This run uses the IHP SG13G2 PDK with a modified .lib file. The gates' delay, capacitance and power values were changed, so the results differ from those of the original IHP SG13G2. The other PDK files (.lef, .gds, wire RC) are unchanged.

`config.mk`:
```
export PLATFORM = ihp-sg13g2
export DESIGN_NAME = pc_ctrl
export DESIGN_NICKNAME = d
export VERILOG_FILES = /design/src/rtl/pc_pkg.sv /design/src/rtl/pc_reg.sv /design/src/rtl/pc_ctrl.sv
export SDC_FILE = /design/constraint.sdc
export NUM_CORES = 1
export LEC_CHECK = 0
export BUFFER_PORTS_ARGS = -buffer_cell sg13g2_buf_1
export CAP_MARGIN = 25
export CORE_UTILIZATION = 45
export DETAILED_ROUTE_END_ITERATION = 10
export LIB_FILES = /design/modified/sg13g2_stdcell_typ_1p20V_25C.lib
export PLACE_DENSITY_LB_ADDON = 0.05
export SETUP_SLACK_MARGIN = 0.2
export SYNTH_ARGS = -nofsm -noshare
export SYNTH_HDL_FRONTEND = slang
export SYNTH_SLANG_ARGS = --single-unit
```
`constraint.sdc`:
```
create_clock -name i_clk -period 1.3 [get_ports i_clk]
set_input_delay 0.26 -clock i_clk [delete_from_list [all_inputs] [get_ports i_clk]]
set_output_delay 0.26 -clock i_clk [all_outputs]
set_load 0.005 [all_outputs]
```
`src/rtl/pc_pkg.sv`:
```
// Shared definitions for the program-counter controller: FSM states and PC step.
package pc_pkg;

  typedef enum logic {
    ST_RUN = 1'b0,
    ST_ISR = 1'b1
  } pc_state_e;

  localparam int unsigned PC_STEP = 4;

endpackage : pc_pkg

```
`src/rtl/pc_reg.sv`:
```
// Program-counter register: XLEN-wide, loads i_d when enabled, resets to RESET_VEC.
module pc_reg #(
  parameter int unsigned      XLEN      = 32,
  parameter logic [XLEN-1:0]  RESET_VEC = '0
) (
  input  logic            i_clk,
  input  logic            in_rst,
  input  logic            i_en,
  input  logic [XLEN-1:0] i_d,
  output logic [XLEN-1:0] o_q
);

  // NOTE: reset sits in the sensitivity list so the PC clears without a clock edge.
  always_ff @(posedge i_clk or negedge in_rst) begin
    if (!in_rst) begin
      o_q <= RESET_VEC;
    end else if (i_en) begin
      // NOTE: sequential state uses non-blocking assignment so every flop samples pre-edge values.
      o_q <= i_d;
    end
  end

endmodule : pc_reg

```
`src/rtl/pc_ctrl.sv`:
```
// PC sequencing with branch redirect and a single-level interrupt handler state.
// Optional build macro: PC_VECTORED_IRQ_EN selects trap target TRAP_VEC + 4*i_cause.
module pc_ctrl
  import pc_pkg::*;
#(
  parameter int unsigned      XLEN      = 32,
  parameter logic [XLEN-1:0]  RESET_VEC = '0,
  parameter logic [XLEN-1:0]  TRAP_VEC  = 'h100,
  parameter int unsigned      CAUSE_W   = 4
) (
  input  logic               i_clk,
  input  logic               in_rst,
  input  logic               i_stall,
  input  logic               i_br_taken,
  input  logic [XLEN-1:0]    i_br_target,
  input  logic               i_irq,
  input  logic [CAUSE_W-1:0] i_cause,
  input  logic               i_mret,
  output logic [XLEN-1:0]    o_pc,
  output logic [XLEN-1:0]    o_epc,
  output logic               o_irq_ack,
  output logic               o_in_isr
);

  pc_state_e       state_q, state_d;
  logic [XLEN-1:0] epc_q;
  logic [XLEN-1:0] pc_d;
  logic [XLEN-1:0] seq_pc;
  logic [XLEN-1:0] next_normal;
  logic [XLEN-1:0] trap_pc;
  logic            epc_load;

  assign seq_pc      = o_pc + XLEN'(PC_STEP);
  assign next_normal = i_br_taken ? i_br_target : seq_pc;

`ifdef PC_VECTORED_IRQ_EN
  assign trap_pc = TRAP_VEC + (XLEN'(i_cause) << 2);
`else
  logic unused_cause;
  assign unused_cause = ^i_cause;
  assign trap_pc      = TRAP_VEC;
`endif

  always_comb begin
    // NOTE: every output gets a default first so no path leaves a latch behind.
    state_d  = state_q;
    pc_d     = next_normal;
    epc_load = 1'b0;
    unique case (state_q)
      ST_RUN: begin
        if (i_irq) begin
          pc_d     = trap_pc;
          epc_load = 1'b1;
          state_d  = ST_ISR;
        end
      end
      ST_ISR: begin
        if (i_mret) begin
          pc_d    = epc_q;
          state_d = ST_RUN;
        end
      end
      default: state_d = ST_RUN;
    endcase
  end

  // Ack is gated by reset and stall so it never pulses while state is frozen.
  assign o_irq_ack = in_rst & ~i_stall & epc_load;

  always_ff @(posedge i_clk or negedge in_rst) begin
    if (!in_rst) begin
      state_q <= ST_RUN;
      epc_q   <= '0;
    end else if (!i_stall) begin
      state_q <= state_d;
      if (epc_load) begin
        epc_q <= next_normal;
      end
    end
  end

  pc_reg #(
    .XLEN      (XLEN),
    .RESET_VEC (RESET_VEC)
  ) u_pc_reg (
    .i_clk  (i_clk),
    .in_rst (in_rst),
    .i_en   (~i_stall),
    .i_d    (pc_d),
    .o_q    (o_pc)
  );

  assign o_epc    = epc_q;
  assign o_in_isr = (state_q == ST_ISR);

endmodule : pc_ctrl

```
`ihp-sg13g2_excerpts/config.mk`:
```
# From ihp-sg13g2/config.mk (excerpt)
# The design's config.mk overrides what is set with ?=.
export DONT_USE_CELLS += \
sg13g2_lgcp_1 \
sg13g2_sighold \
sg13g2_slgcp_1 \
sg13g2_dfrbp_2
export MIN_ROUTING_LAYER    ?= Metal2
export MAX_ROUTING_LAYER    ?= Metal5
```
`ihp-sg13g2_excerpts/tech.lef`:
```
# From ihp-sg13g2/lef/sg13g2_tech.lef (excerpt)
LAYER Metal2
  TYPE ROUTING ;
  DIRECTION VERTICAL ;
  PITCH 0.48 ;
  WIDTH 0.20 ;
END Metal2
LAYER Metal3
  TYPE ROUTING ;
  DIRECTION HORIZONTAL ;
  PITCH 0.42 ;
  WIDTH 0.20 ;
END Metal3
LAYER Metal4
  TYPE ROUTING ;
  DIRECTION VERTICAL ;
  PITCH 0.48 ;
  WIDTH 0.20 ;
END Metal4
LAYER Metal5
  TYPE ROUTING ;
  DIRECTION HORIZONTAL ;
  PITCH 0.42 ;
  WIDTH 0.20 ;
END Metal5
# From ihp-sg13g2/lef/sg13g2_stdcell.lef (excerpt)
SITE CoreSite
  CLASS CORE ;
  SIZE 0.48 BY 3.78 ;
END CoreSite
```
`ihp-sg13g2_excerpts/setRC.tcl`:
```
# From ihp-sg13g2/setRC.tcl (excerpt)
# kohm/um and pF/um, for estimates until the routed wires are extracted.
set_layer_rc -layer Metal2 -resistance 2.53519E-03 -capacitance 1.69121E-04
set_layer_rc -layer Metal3 -resistance 1.54329E-03 -capacitance 1.82832E-04
set_layer_rc -layer Metal4 -resistance 6.31424E-04 -capacitance 1.66454E-04
set_layer_rc -layer Metal5 -resistance 6.84051E-04 -capacitance 8.57431E-05
set_wire_rc -signal -resistance 2.07259E-03 -capacitance 1.73072E-04
set_wire_rc -clock -resistance 2.48603E-03 -capacitance 1.44812E-04
```
`ihp-sg13g2_excerpts/modified/cells.lib`:
```
/* modified .lib (not the original values) */
/* Excerpt of the modified library that the flow read. It holds, for a selection of cell families,
   the type with the most total area after synthesis of the first run. Some cells of the worst setup
   path after layout of the first run are included. Delay tables are given for some arcs of that
   path, cut to the rows and columns near its slews and loads. Where several tables fit an arc's
   edges, the slowest sets its delay; tables that set no delay on this path are left out. The other
   tables are samples, cut to their first index points. Other cells, attributes and tables are
   omitted. */
/* /design/modified/sg13g2_stdcell_typ_1p20V_25C.lib (modified) */
library (sg13g2_stdcell_typ_1p20V_25C) {
  delay_model : table_lookup;
  capacitive_load_unit (1,pf);
  leakage_power_unit : "1pW";
  time_unit : "1ns";
  voltage_unit : "1V";
  nom_voltage : 1.2;
  power_lut_template (POWER_7x7ds1) {
    variable_1 : input_transition_time;
    variable_2 : total_output_net_capacitance;
  }
  lu_table_template (TIMING_DELAY_7x7ds1) {
    variable_1 : input_net_transition;
    variable_2 : total_output_net_capacitance;
  }
  power_lut_template (passive_POWER_7x1ds1) {
    variable_1 : input_transition_time;
  }
  cell (sg13g2_a22oi_1) {
    area : 10.8486;
    cell_leakage_power : 65.2665;
    pin (Y) {
      direction : "output";
      function : "!((A1*A2)+(B1*B2))";
      timing () {
        related_pin : "A1";
        timing_sense : negative_unate;
        timing_type : combinational;
        cell_rise (TIMING_DELAY_7x7ds1) {
          index_1 ("0.0186, 0.0966");
          index_2 ("0.001, 0.0234");
          values ( \
            "0.041638, 0.142873", \
            "0.0631616, 0.168519" \
          );
        }
      }
    }
    pin (A1) {
      direction : "input";
      capacitance : 0.00400366;
    }
    pin (A2) {
      direction : "input";
      capacitance : 0.00399344;
    }
    pin (B1) {
      direction : "input";
      capacitance : 0.00391885;
    }
    pin (B2) {
      direction : "input";
      capacitance : 0.00388985;
    }
  }
  cell (sg13g2_and2_1) {
    area : 9.072;
    cell_leakage_power : 89.4465;
    pin (X) {
      direction : "output";
      function : "(A*B)";
      timing () {
        related_pin : "A";
        timing_sense : positive_unate;
        timing_type : combinational;
        cell_rise (TIMING_DELAY_7x7ds1) {
          index_1 ("0.0186, 0.0966");
          index_2 ("0.001, 0.0234, 0.039");
          values ( \
            "0.0457453, 0.0932066, 0.123362", \
            "0.0679562, 0.116089, 0.146192" \
          );
        }
      }
    }
    pin (A) {
      direction : "input";
      capacitance : 0.00353416;
    }
    pin (B) {
      direction : "input";
      capacitance : 0.00352521;
    }
  }
  cell (sg13g2_buf_1) {
    area : 7.2576;
    cell_leakage_power : 45.23;
    pin (X) {
      direction : "output";
      function : "A";
    }
    pin (A) {
      direction : "input";
      capacitance : 0.00296504;
    }
  }
  cell (sg13g2_buf_2) {
    area : 9.072;
    pin (X) {
      direction : "output";
      function : "A";
      timing () {
        related_pin : "A";
        timing_sense : positive_unate;
        timing_type : combinational;
        cell_fall (TIMING_DELAY_7x7ds1) {
          index_1 ("0.0966, 0.174");
          index_2 ("0.001, 0.0468");
          values ( \
            "0.125554, 0.206592", \
            "0.156325, 0.23982" \
          );
        }
      }
    }
    pin (A) {
      direction : "input";
      capacitance : 0.00343123;
    }
  }
  cell (sg13g2_dfrbpq_1) {
    area : 48.9888;
    cell_leakage_power : 306.31;
    pin (Q) {
      direction : "output";
      function : "IQ";
    }
    pin (CLK) {
      direction : "input";
      capacitance : 0.00365598;
      internal_power () {
        rise_power (passive_POWER_7x1ds1) {
          index_1 ("0.0186, 0.0966");
          values ( \
            "0.0106049, 0.0102341" \
          );
        }
      }
    }
    pin (D) {
      direction : "input";
      capacitance : 0.0018739;
    }
    pin (RESET_B) {
      direction : "input";
      capacitance : 0.00671439;
    }
    ff (IQ,IQN) {
      clear : "RESET_B'";
      clocked_on : "CLK";
      next_state : "D";
    }
  }
  cell (sg13g2_dfrbpq_2) {
    area : 50.8032;
    pin (Q) {
      direction : "output";
      function : "IQ";
      timing () {
        related_pin : "CLK";
        timing_sense : non_unate;
        timing_type : rising_edge;
        cell_rise (TIMING_DELAY_7x7ds1) {
          index_1 ("0.0186, 0.0966");
          index_2 ("0.001, 0.0468");
          values ( \
            "0.152406, 0.217713", \
            "0.186575, 0.251874" \
          );
        }
      }
    }
    pin (CLK) {
      direction : "input";
      capacitance : 0.00366836;
    }
    pin (D) {
      direction : "input";
      capacitance : 0.00187873;
    }
    pin (RESET_B) {
      direction : "input";
      capacitance : 0.00677255;
    }
    ff (IQ,IQN) {
      clear : "RESET_B'";
      clocked_on : "CLK";
      next_state : "D";
    }
  }
  cell (sg13g2_inv_1) {
    area : 5.4432;
    cell_leakage_power : 23.9412;
    pin (Y) {
      direction : "output";
      function : "!(A)";
      timing () {
        related_pin : "A";
        timing_sense : negative_unate;
        timing_type : combinational;
        cell_rise (TIMING_DELAY_7x7ds1) {
          index_1 ("0.0186, 0.0966");
          index_2 ("0.001, 0.0234, 0.039");
          values ( \
            "0.0166574, 0.0687665, 0.103791", \
            "0.0322651, 0.103177, 0.139597" \
          );
        }
      }
    }
    pin (A) {
      direction : "input";
      capacitance : 0.00338359;
    }
  }
  cell (sg13g2_mux2_1) {
    area : 18.144;
    cell_leakage_power : 123.169;
    pin (X) {
      direction : "output";
      function : "(!S*A0)+(S*A1)";
      timing () {
        related_pin : "A0";
        timing_sense : positive_unate;
        timing_type : combinational;
        cell_rise (TIMING_DELAY_7x7ds1) {
          index_1 ("0.0186, 0.0966");
          index_2 ("0.001, 0.0234");
          values ( \
            "0.0824283, 0.156109", \
            "0.119481, 0.193509" \
          );
        }
      }
    }
    pin (A0) {
      direction : "input";
      capacitance : 0.00283616;
    }
    pin (A1) {
      direction : "input";
      capacitance : 0.0029423;
    }
    pin (S) {
      direction : "input";
      capacitance : 0.00515132;
    }
  }
  cell (sg13g2_nand2_1) {
    area : 7.2576;
    cell_leakage_power : 65.8089;
    pin (Y) {
      direction : "output";
      function : "!(A*B)";
      internal_power () {
        related_pin : "B";
        rise_power (POWER_7x7ds1) {
          index_1 ("0.0186, 0.0966");
          index_2 ("0.001, 0.0234, 0.039");
          values ( \
            "0.00328004, 0.00352812, 0.00348662", \
            "0.00302352, 0.00329922, 0.00330796" \
          );
        }
      }
    }
    pin (A) {
      direction : "input";
      capacitance : 0.00378057;
    }
    pin (B) {
      direction : "input";
      capacitance : 0.00390134;
    }
  }
  cell (sg13g2_nand4_1) {
    area : 10.8864;
    pin (Y) {
      direction : "output";
      function : "!(A*B*C*D)";
      timing () {
        related_pin : "B";
        timing_sense : negative_unate;
        timing_type : combinational;
        cell_fall (TIMING_DELAY_7x7ds1) {
          index_1 ("0.0186, 0.0966");
          index_2 ("0.001, 0.0234");
          values ( \
            "0.0854678, 0.299038", \
            "0.116525, 0.33747" \
          );
        }
      }
    }
    pin (A) {
      direction : "input";
      capacitance : 0.00376105;
    }
    pin (B) {
      direction : "input";
      capacitance : 0.00394355;
    }
    pin (C) {
      direction : "input";
      capacitance : 0.00396808;
    }
    pin (D) {
      direction : "input";
      capacitance : 0.00392914;
    }
  }
  cell (sg13g2_nor2_2) {
    area : 10.8864;
    pin (Y) {
      direction : "output";
      function : "!(A+B)";
      timing () {
        related_pin : "B";
        timing_sense : negative_unate;
        timing_type : combinational;
        cell_rise (TIMING_DELAY_7x7ds1) {
          index_1 ("0.0186, 0.0966, 0.174");
          index_2 ("0.001, 0.0234");
          values ( \
            "0.0254699, 0.0814401", \
            "0.0422996, 0.109258", \
            "0.0509597, 0.132523" \
          );
        }
      }
    }
    pin (A) {
      direction : "input";
      capacitance : 0.00586135;
    }
    pin (B) {
      direction : "input";
      capacitance : 0.00566036;
    }
  }
  cell (sg13g2_nor2b_1) {
    area : 9.072;
    cell_leakage_power : 50.8006;
    pin (Y) {
      direction : "output";
      function : "!(A+!B_N)";
    }
    pin (A) {
      direction : "input";
      capacitance : 0.00295271;
    }
    pin (B_N) {
      direction : "input";
      capacitance : 0.00228859;
    }
  }
  cell (sg13g2_o21ai_1) {
    area : 9.072;
    cell_leakage_power : 77.2504;
    pin (Y) {
      direction : "output";
      function : "!((A1+A2)*B1)";
      timing () {
        related_pin : "A2";
        timing_sense : negative_unate;
        timing_type : combinational;
        cell_fall (TIMING_DELAY_7x7ds1) {
          index_1 ("0.0966, 0.174");
          index_2 ("0.001, 0.0234");
          values ( \
            "0.056309, 0.151867", \
            "0.0677442, 0.177887" \
          );
        }
      }
      internal_power () {
        related_pin : "B1";
        rise_power (POWER_7x7ds1) {
          index_1 ("0.0186, 0.0966");
          index_2 ("0.001, 0.0234");
          values ( \
            "0.00305527, 0.00398177", \
            "0.00277858, 0.00355597" \
          );
        }
      }
    }
    pin (A1) {
      direction : "input";
      capacitance : 0.00394471;
    }
    pin (A2) {
      direction : "input";
      capacitance : 0.0039085;
    }
    pin (B1) {
      direction : "input";
      capacitance : 0.00375527;
    }
  }
  cell (sg13g2_or3_1) {
    area : 12.7008;
    cell_leakage_power : 57.3038;
    pin (X) {
      direction : "output";
      function : "(A+B+C)";
      timing () {
        related_pin : "A";
        timing_sense : positive_unate;
        timing_type : combinational;
        cell_rise (TIMING_DELAY_7x7ds1) {
          index_1 ("0.0186, 0.0966, 0.174");
          index_2 ("0.001, 0.0234");
          values ( \
            "0.0497084, 0.101792", \
            "0.0811903, 0.133577", \
            "0.102594, 0.155822" \
          );
        }
      }
    }
    pin (A) {
      direction : "input";
      capacitance : 0.00272394;
    }
    pin (B) {
      direction : "input";
      capacitance : 0.00265401;
    }
    pin (C) {
      direction : "input";
      capacitance : 0.00252323;
    }
  }
  cell (sg13g2_xnor2_1) {
    area : 14.5152;
    cell_leakage_power : 144.128;
    pin (Y) {
      direction : "output";
      function : "!(A^B)";
      timing () {
        related_pin : "A";
        timing_sense : positive_unate;
        timing_type : combinational;
        when : "B";
        cell_fall (TIMING_DELAY_7x7ds1) {
          index_1 ("0.174, 0.3294, 0.6408");
          index_2 ("0.001, 0.0234, 0.039");
          values ( \
            "0.113251, 0.198022, 0.254012", \
            "0.14254, 0.228255, 0.284324", \
            "0.183123, 0.271649, 0.327124" \
          );
        }
      }
    }
    pin (A) {
      direction : "input";
      capacitance : 0.00702724;
    }
    pin (B) {
      direction : "input";
      capacitance : 0.00636039;
    }
  }
}
```
(results with the modified .lib)
======== Use of the excerpt's cells after synthesis of the first run ========
instances and area
  library cell                   number  area (um^2)
  dfrbpq_1                       65      3,184.3
  o21ai_1                        66      598.8
  nand2_1                        58      420.9
  mux2_1                         18      326.6
  a22oi_1                        27      292.9
  buf_1                          25      181.4
  xnor2_1                        12      174.2
  inv_1                          26      141.5
  nand4_1                        12      130.6
  and2_1                         11      99.8
  nor2b_1                        10      90.7
  buf_2                          5       45.4
  or3_1                          2       25.4
  nor2_2                         1       10.9
  types not in the excerpt (17)  107     1,139.4
  total                          445     6,862.9

======== Worst setup path after layout of the first run, arc by arc ========
Loads are pin plus wire capacitance. Wire resistance can move a delay away from a plain table lookup.
start of the path
  path type ............................... reg-to-reg
  launch clock arrival .................... 0.5061 ns
arc by arc
  library cell  pins      transitions   input wire delay (ns)  slew at the input (ns)  output load (pF)  arc delay (ns)  output arrival (ns)
  dfrbpq_2      CLK -> Q  rise -> rise  0.0000                 0.0523                  0.0196            0.1936          0.6997
  nand4_1       B -> Y    rise -> fall  0.0002                 0.0474                  0.0096            0.1798          0.8797
  buf_2         A -> X    fall -> fall  0.0002                 0.1648                  0.0164            0.1806          1.0604
  nor2_2        B -> Y    fall -> rise  0.0003                 0.0535                  0.0214            0.0882          1.1489
  buf_8         A -> X    rise -> rise  0.0003                 0.0980                  0.0494            0.1458          1.2950
  nand4_1       B -> Y    rise -> fall  0.0006                 0.0509                  0.0108            0.1927          1.4883
  xnor2_1       A -> Y    fall -> fall  0.0002                 0.1884                  0.0041            0.1278          1.6162
  o21ai_1       A1 -> Y   fall -> rise  0.0000                 0.0523                  0.0115            0.1382          1.7545
  o21ai_1       A2 -> Y   rise -> fall  0.0000                 0.1433                  0.0024            0.0698          1.8244
at the end point
  data arrival time ....................... 1.8244 ns
  data required time ...................... 1.7033 ns
  slack ................................... -0.1212 ns

(results with the modified .lib)
==> results of run 1 <==
## logic make-up (layout without fill, tap and decap cells)
kind of cell | count (synthesis) | in the layout | share of synthesized area, %
buffers and inverters | 61 | 354 | 6.95
DFF | 65 | 65 | 46.4
and+or+nand+nor | 165 | 165 | 21.4
xor gates and xnor gates | 19 | 19 | 4.02
muxes | 18 | 18 | 4.76
AOI/OAI and AO/OA | 117 | 117 | 16.5
## where the power goes
group,internal [mW],switching [mW]
clock network,1.86,0.776
logic,2.90,1.30
registers,3.47,0.354
## through the flow
step	std cells	setup TNS, ns	cell area, um2	utilization (%)
2_1_floorplan	445	-0.0356	7070	-
6_report	738	-2.65	11100	75.0
4_1_cts	692	-0.601	10000	67.6
5_1_grt	738	-6.51	11100	75.0
3_5_place_dp	609	-1.12	8270	55.6
3_3_place_gp	609	-1.67	8270	55.6
## flip-flops by register name (all words and copies together), names as in the netlist
name          flops
o_epc            32
u_pc_reg.o_q     32
o_in_isr          1
## cell type report
cell class | instances | area (um2)
clock buffers | 32 | 528
repair buffers | 296 | 3820
flip-flops and latches | 65 | 3300
multi-input cells | 319 | 3340
fillers | 646 | 3710
inverters | 26 | 154
## layout by cell type, fill, tap and decap left out, drive strengths merged
| cell | Yosys | final |
|---|---|---|
| buf | 35 | 324 |
| o21ai | 66 | 66 |
| dfrbpq | 65 | 65 |
| nand2 | 58 | 58 |
| a22oi | 27 | 27 |
| nand3 | 26 | 26 |
| inv | 26 | 26 |
| a21oi | 19 | 19 |
| mux2 | 18 | 18 |
| nand2b | 17 | 17 |
| nand4 | 12 | 12 |
| xnor2 | 12 | 12 |
| and2 | 11 | 11 |
| nor2b | 10 | 10 |
| xor2 | 7 | 7 |
| nor3 | 7 | 7 |
| nor2 | 7 | 7 |
| nor4 | 5 | 5 |
| dlygate4sd3 | 0 | 4 |
| and3 | 4 | 4 |
| and4 | 3 | 3 |
| a221oi | 3 | 3 |
| or2 | 2 | 2 |
| a21o | 2 | 2 |
| or3 | 2 | 2 |
| nand3b | 1 | 1 |
## critical path, stage by stage (launching register included)
cell      delay (ns)
dfrbpq_2        0.19
nand4_1         0.18
buf_2           0.18
nor2_2          0.09
buf_8           0.15
nand4_1         0.19
xnor2_1         0.13
o21ai_1         0.14
o21ai_1         0.07
## what timing repair did
action                                 in CTS  in global routing
pin swaps                                  38                 35
setup endpoints to repair                  94                130
resized for setup                         154                120
hold buffers                                3                  1
endpoints found under the hold margin       3                  1
setup buffers                              48                 45
## path summary, 6_finish.rpt
path	endpoint	cells past startpoint	from	slack, ns
max	u_pc_reg.o_q[18]	8	u_pc_reg.o_q[2]	-0.12
min	o_epc[31]	3	i_br_target[31]	0.03
max reg2reg	u_pc_reg.o_q[18]	8	u_pc_reg.o_q[2]	-0.12
min reg2reg	o_epc[22]	2	o_epc[22]	0.29
max in group asynchronous	o_epc[24]	3	in_rst	0.67
min in group asynchronous	o_epc[11]	2	in_rst	0.43
## routing by layer
layer / track usage (%) / wire length (um)
Metal2: 25.5 / 10500
Metal4: 0.267 / 1190
Metal3: 15.9 / 8420
Metal5: 0 / 8
==> results.py, run 1 <==
metrics = {
    "finish": {
        "final_nets": 767,
        "antenna_cells": 0,
        "drive_gt1_share_pct": 36.6,
        "syn_to_final_growth_pct": 62.4,
    },
    "sta": {
        "slew_headroom_pct": 84.2,
        "fin_crit_sh_pct": 109,
        "rsz0062_at_grt": "true",
        "fin_crit_ns": 1.42,
        "setup_slack_ns": -0.121,
        "setup-violations-final": 41,
        "fmax_ghz": 0.704,
        "slew_viol_final": 0,
        "holdWs_ns": 0.0294,
        "drv_fanout": 1,
        "finalHoldViolations": 0,
        "tightest_slew_ns": 0.397,
        "finClkSkew_ns": 0.00850,
    },
    "logic_synthesis": {
        "synth_area_leaders": "dfrbpq_1 (46%), o21ai_1 (8.7%), nand2_1 (6.1%)",
        "syn_area_um2": 6860,
        "yosysWarnings": 1,
        "yosysSeqAreaShare_pct": 46.4,
        "postSynthAreaPerCell_um2": 15.4,
        "synth_most_common_cell": "o21ai_1",
        "synth_flop_cell": "dfrbpq_1",
        "synth_top_area_share_pct": 46.4,
        "synthDistinctLibCells": 31,
        "synthCells": 445,
        "syn_nets": 487,
        "synth_top_area_cell": "dfrbpq_1",
        "ys_ff_latch": 65,
        "synthTopCellsByCount": "o21ai_1 (66), dfrbpq_1 (65), nand2_1 (58)",
    },
    "floorplanning": {
        "die_area_um2": 25100,
        "die_h_um": 159,
        "die_w_um": 159,
        "start_util_pct": 46.2,
        "ios": 108,
        "tap_cells": 0,
        "core_area_um2": 14900,
        "num_rows": 32,
    },
    "placed_design": {
        "dpl.hpwl_um": 13500,
        "gp_congestion": 0.530,
        "dp_slack_ns": -0.102,
        "portBuffers": 103,
    },
    "routing": {
        "drt_iter0_drc": 294,
        "drc": 0,
        "vias": 4401,
        "drtAntennaViolNets": 0,
        "dr.pass1.iters": 5,
        "wl_um": 20100,
        "viasPerCell": 5.96,
        "routedWlPerCell_um": 27.3,
    },
    "global_routing": {
        "first_global_vias": 4234,
        "antenna_found_initial": 0,
        "grt_usage_pct": 10.1,
        "grt_overflow": 0,
        "grt_max_degree": 17,
        "grt_first_pass_wirelength_um": 29200,
    },
    "worst_setup_path": {
        "cp_max_fo": 8,
        "endpoint_kind": "register",
        "start_kind": "register",
        "critPathKind": "register to register",
        "cp.arrival_ns": 1.82,
        "crit_required_ns": 1.70,
    },
    "clocking": {
        "cts_tree": "done",
        "htreeDepth": 4,
        "cts-buffers-inserted": 17,
        "clock_latency_ns": 0.51,
        "cts_root_buf": "buf_4",
        "clkSlewWorstSetupHoldPaths_ns": 0.05,
        "clock_path_buffers": 2,
        "cts_sinks": 65,
    },
    "outcome": {
        "violations": "max-fanout violations, negative setup slack",
        "status": "finished, violations left",
    },
    "pwr": {
        "p_per_area_nw_per_um2": 956,
        "peakVddDrop_mv": 15.6,
        "p_leak_nw": 157,
        "report.power.total_mw": 10.7,
    },
    "worst_hold_path": {
        "hold_class": "primary input to register",
    },
    "job": {
        "drv_cap": 0,
    },
}
Note: power is estimated with default switching activity, not from simulation.
==> inputs of run 2 (changes only) <==
Clock period 1.3 ns to 1.6 ns, I/O delays scaled along.
(results with the modified .lib)
==> run 2 against run 1 <==
Against the previous run: the flow finishes with violations (max-fanout violations); largest power group is now registers; cell count fell by 15%; sequential share of layout area rose by 7.0 points; sequential power fell by 21%; critical path type unchanged; setup slack improved by 0.33 ns; die area did not move; clock skew fell by 0.00091 ns; worst hold slack improved by 0.032 ns; critical path depth did not move.
==> results.py, run 2 (synthesis gave the netlist of run 1 again) <==
metrics = {
    "worst_setup_path": {
        "cp_max_fo": 3,
        "crit_required_ns": 1.99,
        "slowest_stage": "dfrbpq_2",
        "cp_top_family": "simple AND/OR/NAND/NOR gates",
        "endpoint_kind": "register",
        "path_cells": "nand4_1 -> buf_2 -> nor2_2 -> nand4_1 -> buf_2 -> mux2_1 -> a221oi_1 -> o21ai_1",
        "crit_buf_inv": 2,
        "cp.arrival_ns": 1.78,
        "cp_slowest_stage_delay_ns": 0.18,
        "critPathKind": "register to register",
        "start_kind": "register",
    },
    "pwr": {
        "clkPwrFrac_pct": 31.5,
        "comb_power_share_pct": 23.2,
        "p_leak_nw": 188,
        "p_per_area_nw_per_um2": 762,
        "p_int_mw": 5.09,
        "p_sw_mw": 1.60,
        "peakVddDrop_mv": 9.30,
        "seqPwrFrac_pct": 45.3,
        "switching_share_pct": 23.9,
        "report.power.total_mw": 6.68,
    },
    "finish": {
        "drive_gt1_share_pct": 14.6,
        "fin_area_um2": 8770,
        "layout_common_cells": "buf_1 (153), o21ai_1 (66), nand2_1 (58), dfrbpq_1 (54), buf_2 (33)",
        "final_nets": 658,
        "fin_util_pct": 59.0,
        "antenna_cells": 0,
        "syn_to_final_growth_pct": 27.7,
        "final_common_cell": "buf_1",
        "instances_no_fill": 629,
    },
    "sta": {
        "tns_ns": 0,
        "rsz0062_at_grt": "true",
        "slew_viol_final": 0,
        "finalHoldViolations": 0,
        "tightest_slew_ns": 0.434,
        "drv_fanout": 1,
        "fmax_ghz": 0.720,
        "fin_crit_ns": 1.39,
        "setup-violations-final": 0,
        "slew_headroom_pct": 82.7,
        "finClkSkew_ns": 0.00760,
        "fin_crit_sh_pct": 86.8,
    },
    "routing": {
        "drc": 0,
        "vias": 3717,
        "dr.pass1.iters": 4,
        "wl_um": 16300,
        "drtAntennaViolNets": 0,
        "viasPerCell": 5.91,
        "routedWlPerCell_um": 26.0,
        "drt_iter0_drc": 160,
    },
    "outcome": {
        "violations": "max-fanout violations",
        "status": "finished, violations left",
    },
    "clocking": {
        "cts_root_buf": "buf_4",
        "cts_sinks": 65,
        "cts_tree": "done",
        "clock_path_buffers": 2,
        "clock_latency_ns": 0.50,
        "cts-buffers-inserted": 17,
        "htreeDepth": 4,
        "clkSlewWorstSetupHoldPaths_ns": 0.05,
        "ctsHoldBuffers": 0,
    },
    "worst_hold_path": {
        "hold_class": "primary input to register",
    },
    "global_routing": {
        "grt_max_degree": 17,
        "first_global_vias": 3726,
        "grt_usage_pct": 8.82,
        "grt_overflow": 0,
        "antenna_found_initial": 0,
        "grt_first_pass_wirelength_um": 25300,
    },
    "floorplanning": {
        "die_w_um": 159,
        "tap_cells": 0,
        "ios": 108,
        "start_util_pct": 46.2,
        "num_rows": 32,
        "die_area_um2": 25100,
        "die_h_um": 159,
        "core_area_um2": 14900,
    },
    "job": {
        "drv_cap": 0,
    },
    "placed_design": {
        "dpl.hpwl_um": 12800,
        "portBuffers": 103,
        "placed_area_um2": 7940,
        "gp_congestion": 0.526,
        "dp.cells": 583,
    },
}
==> run 2: cell types whose count changed in the layout (fill, tap and decap cells not counted), moves of 4 or more <==
cell,before,now
buf_16,5,0
nand2_1,52,58
dfrbpq_1,2,54
buf_8,97,27
dlygate4sd3_1,4,0
dfrbpq_2,63,11
buf_2,69,33
buf_1,148,153
nand2_2,6,0
==> run 2: final timing paths <==
check	start	to	slack (ns)	depth (start not counted)
min in group asynchronous	in_rst	o_epc[14]	0.37	1
max in group asynchronous	in_rst	o_epc[17]	0.79	2
worst max-delay path	u_pc_reg.o_q[3]	u_pc_reg.o_q[31]	0.21	8
worst max register to register	u_pc_reg.o_q[3]	u_pc_reg.o_q[31]	0.21	8
worst min register to register	o_epc[31]	o_epc[31]	0.29	2
worst min-delay path	i_br_target[1]	o_epc[1]	0.06	4
==> run 2: final cells by class <==
type / count / area, um2
Clock buffer: 32 / 528
Inverter: 26 / 142
Sequential cell: 65 / 3200
Multi-Input combinational cell: 319 / 3290
Fill cell: 839 / 6100
Timing Repair Buffer: 187 / 1610
==> run 2: power groups by stage <==
stage	clock network, mW	logic [mW]	registers [mW]
floorplan	0	0.804	3.03
global placement	0	1.47	3.05
detailed placement	0	1.49	3.06
CTS	2.13	1.50	3.03
global route	2.22	1.70	3.08
finish	2.11	1.55	3.03
==> run 2: worst register-to-register path, stage delays in order (launching register included) <==
cell	delay [ns]
dfrbpq_2	0.18
nand4_1	0.14
buf_2	0.16
nor2_2	0.12
nand4_1	0.16
buf_2	0.17
mux2_1	0.15
a221oi_1	0.12
o21ai_1	0.08
==> run 2: routing by layer <==
| metal | wire length, um | global-route usage, % |
|---|---|---|
| Metal5 | 1 | 0 |
| Metal4 | 212 | 0 |
| Metal3 | 7470 | 14.3 |
| Metal2 | 8650 | 21.8 |
==> run 2: metrics by stage <==
step	setup WS, ns	hold WS (ns)
2_1_floorplan	0.228	0.270
6_report	0.212	0.0618
3_5_place_dp	0.0491	0.279
5_1_grt	0.0858	0.0269
4_1_cts	0.194	0.0424
3_3_place_gp	0.0782	0.276
==> run 2: timing repair <==
item	CTS	global route
setup buffers	2	12
pin swaps	5	22
resized for setup	10	31
setup endpoints to repair	24	41
==> inputs of run 3 (changes only) <==
Clock period 1.6 ns to 1.7 ns, I/O delays scaled along.
(results with the modified .lib)
==> run 3 against run 2 <==
Against the previous run: the flow still finishes with violations (max-fanout violations); worst hold slack better by 0.021 ns; sequential power down 5%; combinational power down 13%; critical path type unchanged; highest routed layer is now Metal4.
==> results.py, run 3 (synthesis gave the netlist of run 1 again) <==
metrics = {
    "outcome": {
        "status": "finished, violations left",
        "violations": "max-fanout violations",
    },
    "global_routing": {
        "grt_max_degree": 17,
        "grt_first_pass_wirelength_um": 26100,
        "grt_usage_pct": 9.03,
        "antenna_found_initial": 0,
        "grt_overflow": 0,
        "first_global_vias": 3816,
    },
    "clocking": {
        "cts_tree": "done",
        "cts-buffers-inserted": 17,
        "htreeDepth": 4,
        "ctsHoldBuffers": 0,
        "clock_latency_ns": 0.50,
        "cts_sinks": 65,
        "clkSlewWorstSetupHoldPaths_ns": 0.05,
        "cts_root_buf": "buf_4",
        "clock_path_buffers": 2,
    },
    "placed_design": {
        "portBuffers": 103,
        "gp_congestion": 0.522,
        "dpl.hpwl_um": 12900,
    },
    "sta": {
        "drv_fanout": 1,
        "holdWs_ns": 0.0830,
        "setup-violations-final": 0,
        "finalHoldViolations": 0,
        "slew_viol_final": 0,
        "finClkSkew_ns": 0.00595,
        "fin_crit_ns": 1.45,
        "slew_headroom_pct": 85.5,
        "tightest_slew_ns": 0.363,
        "tns_ns": 0,
        "rsz0062_at_grt": "true",
        "fin_crit_sh_pct": 85.2,
        "fmax_ghz": 0.691,
    },
    "routing": {
        "viasPerCell": 6.03,
        "routedWlPerCell_um": 26.7,
        "drc": 0,
        "dr.pass1.iters": 5,
        "vias": 3739,
        "wl_um": 16500,
        "drt_iter0_drc": 252,
        "drtAntennaViolNets": 0,
    },
    "floorplanning": {
        "start_util_pct": 46.2,
        "die_area_um2": 25100,
        "num_rows": 32,
        "ios": 108,
        "die_h_um": 159,
        "die_w_um": 159,
        "core_area_um2": 14900,
        "tap_cells": 0,
    },
    "worst_setup_path": {
        "cp.arrival_ns": 1.84,
        "critPathKind": "register to register",
        "start_kind": "register",
        "cp_max_fo": 5,
        "endpoint_kind": "register",
        "crit_required_ns": 2.09,
    },
    "job": {
        "drv_cap": 0,
    },
    "finish": {
        "layout_common_cells": "buf_1 (151), o21ai_1 (66), nand2_1 (58), dfrbpq_1 (58), buf_2 (32)",
        "drive_gt1_share_pct": 11.8,
        "syn_to_final_growth_pct": 24.2,
        "fill_cells": 849,
        "final_nets": 649,
        "antenna_cells": 0,
        "final_common_cell": "buf_1",
    },
    "pwr": {
        "p_leak_nw": 191,
        "p_per_area_nw_per_um2": 729,
        "report.power.total_mw": 6.22,
        "peakVddDrop_mv": 19.6,
    },
    "worst_hold_path": {
        "hold_class": "primary input to register",
    },
}
run 3: changes by cell type in the layout (fill, tap and decap cells not counted), sizes merged:
cell | before | now
buf | 219 | 210
run 3: routing by layer:
layer / up-vias / global-route usage (%) / routed length [um]
Metal5: - / 0 / 0
Metal4: 0 / 0.0357 / 261
Metal2: 1736 / 22.4 / 8740
Metal1: 1939 / - / -
Metal3: 64 / 14.6 / 7530
run 3: path summary, 6_finish.rpt:
path | cells past startpoint | end | slack (ns) | from
min in group asynchronous | 1 | o_epc[1] | 0.32 | in_rst
max | 8 | u_pc_reg.o_q[31] | 0.25 | u_pc_reg.o_q[5]
max reg2reg | 8 | u_pc_reg.o_q[31] | 0.25 | u_pc_reg.o_q[5]
min | 4 | o_epc[0] | 0.08 | i_br_target[0]
min reg2reg | 2 | o_epc[13] | 0.29 | o_epc[13]
max in group asynchronous | 3 | u_pc_reg.o_q[18] | 0.87 | in_rst
run 3: power by group:
part	total, mW	internal, mW	switching, mW
clock	2.00	1.42	0.574
sequential	2.87	2.57	0.302
combinational	1.35	0.717	0.633
run 3: stage by stage:
step | utilization [%] | cell area (um2) | cells | worst slack, ns
after floorplan | - | 6860 | 445 | 0.238
after global placement | 52.6 | 7820 | 579 | 0.0805
after detailed placement | 52.6 | 7820 | 579 | 0.0709
after CTS | 56.5 | 8400 | 615 | 0.220
after global routing | 57.4 | 8530 | 620 | 0.170
final | 57.4 | 8530 | 620 | 0.252
run 3: layout make-up:
class / count / area (um2) / area share (%)
multi-input cells: 319 / 3240 / 38.0
clock buffers: 32 / 528 / 6.19
flip-flops and latches: 65 / 3200 / 37.5
inverters: 26 / 142 / 1.66
repair buffers: 178 / 1420 / 16.7
run 3: critical path, cell delays in order, from the launching register on:
cell and delay (ns):
dfrbpq_2 0.19, nand4_1 0.14, buf_2 0.17, nor2_2 0.15
nand4_1 0.18, buf_4 0.17, mux2_1 0.14, a221oi_1 0.13
o21ai_1 0.08
run 3: what timing repair did:
item / 4_1_cts / 5_1_grt
endpoints found under the setup margin: 24 / 28
pin swaps: 4 / 9
gates resized for setup: 3 / 17
setup buffers: 4 / 5
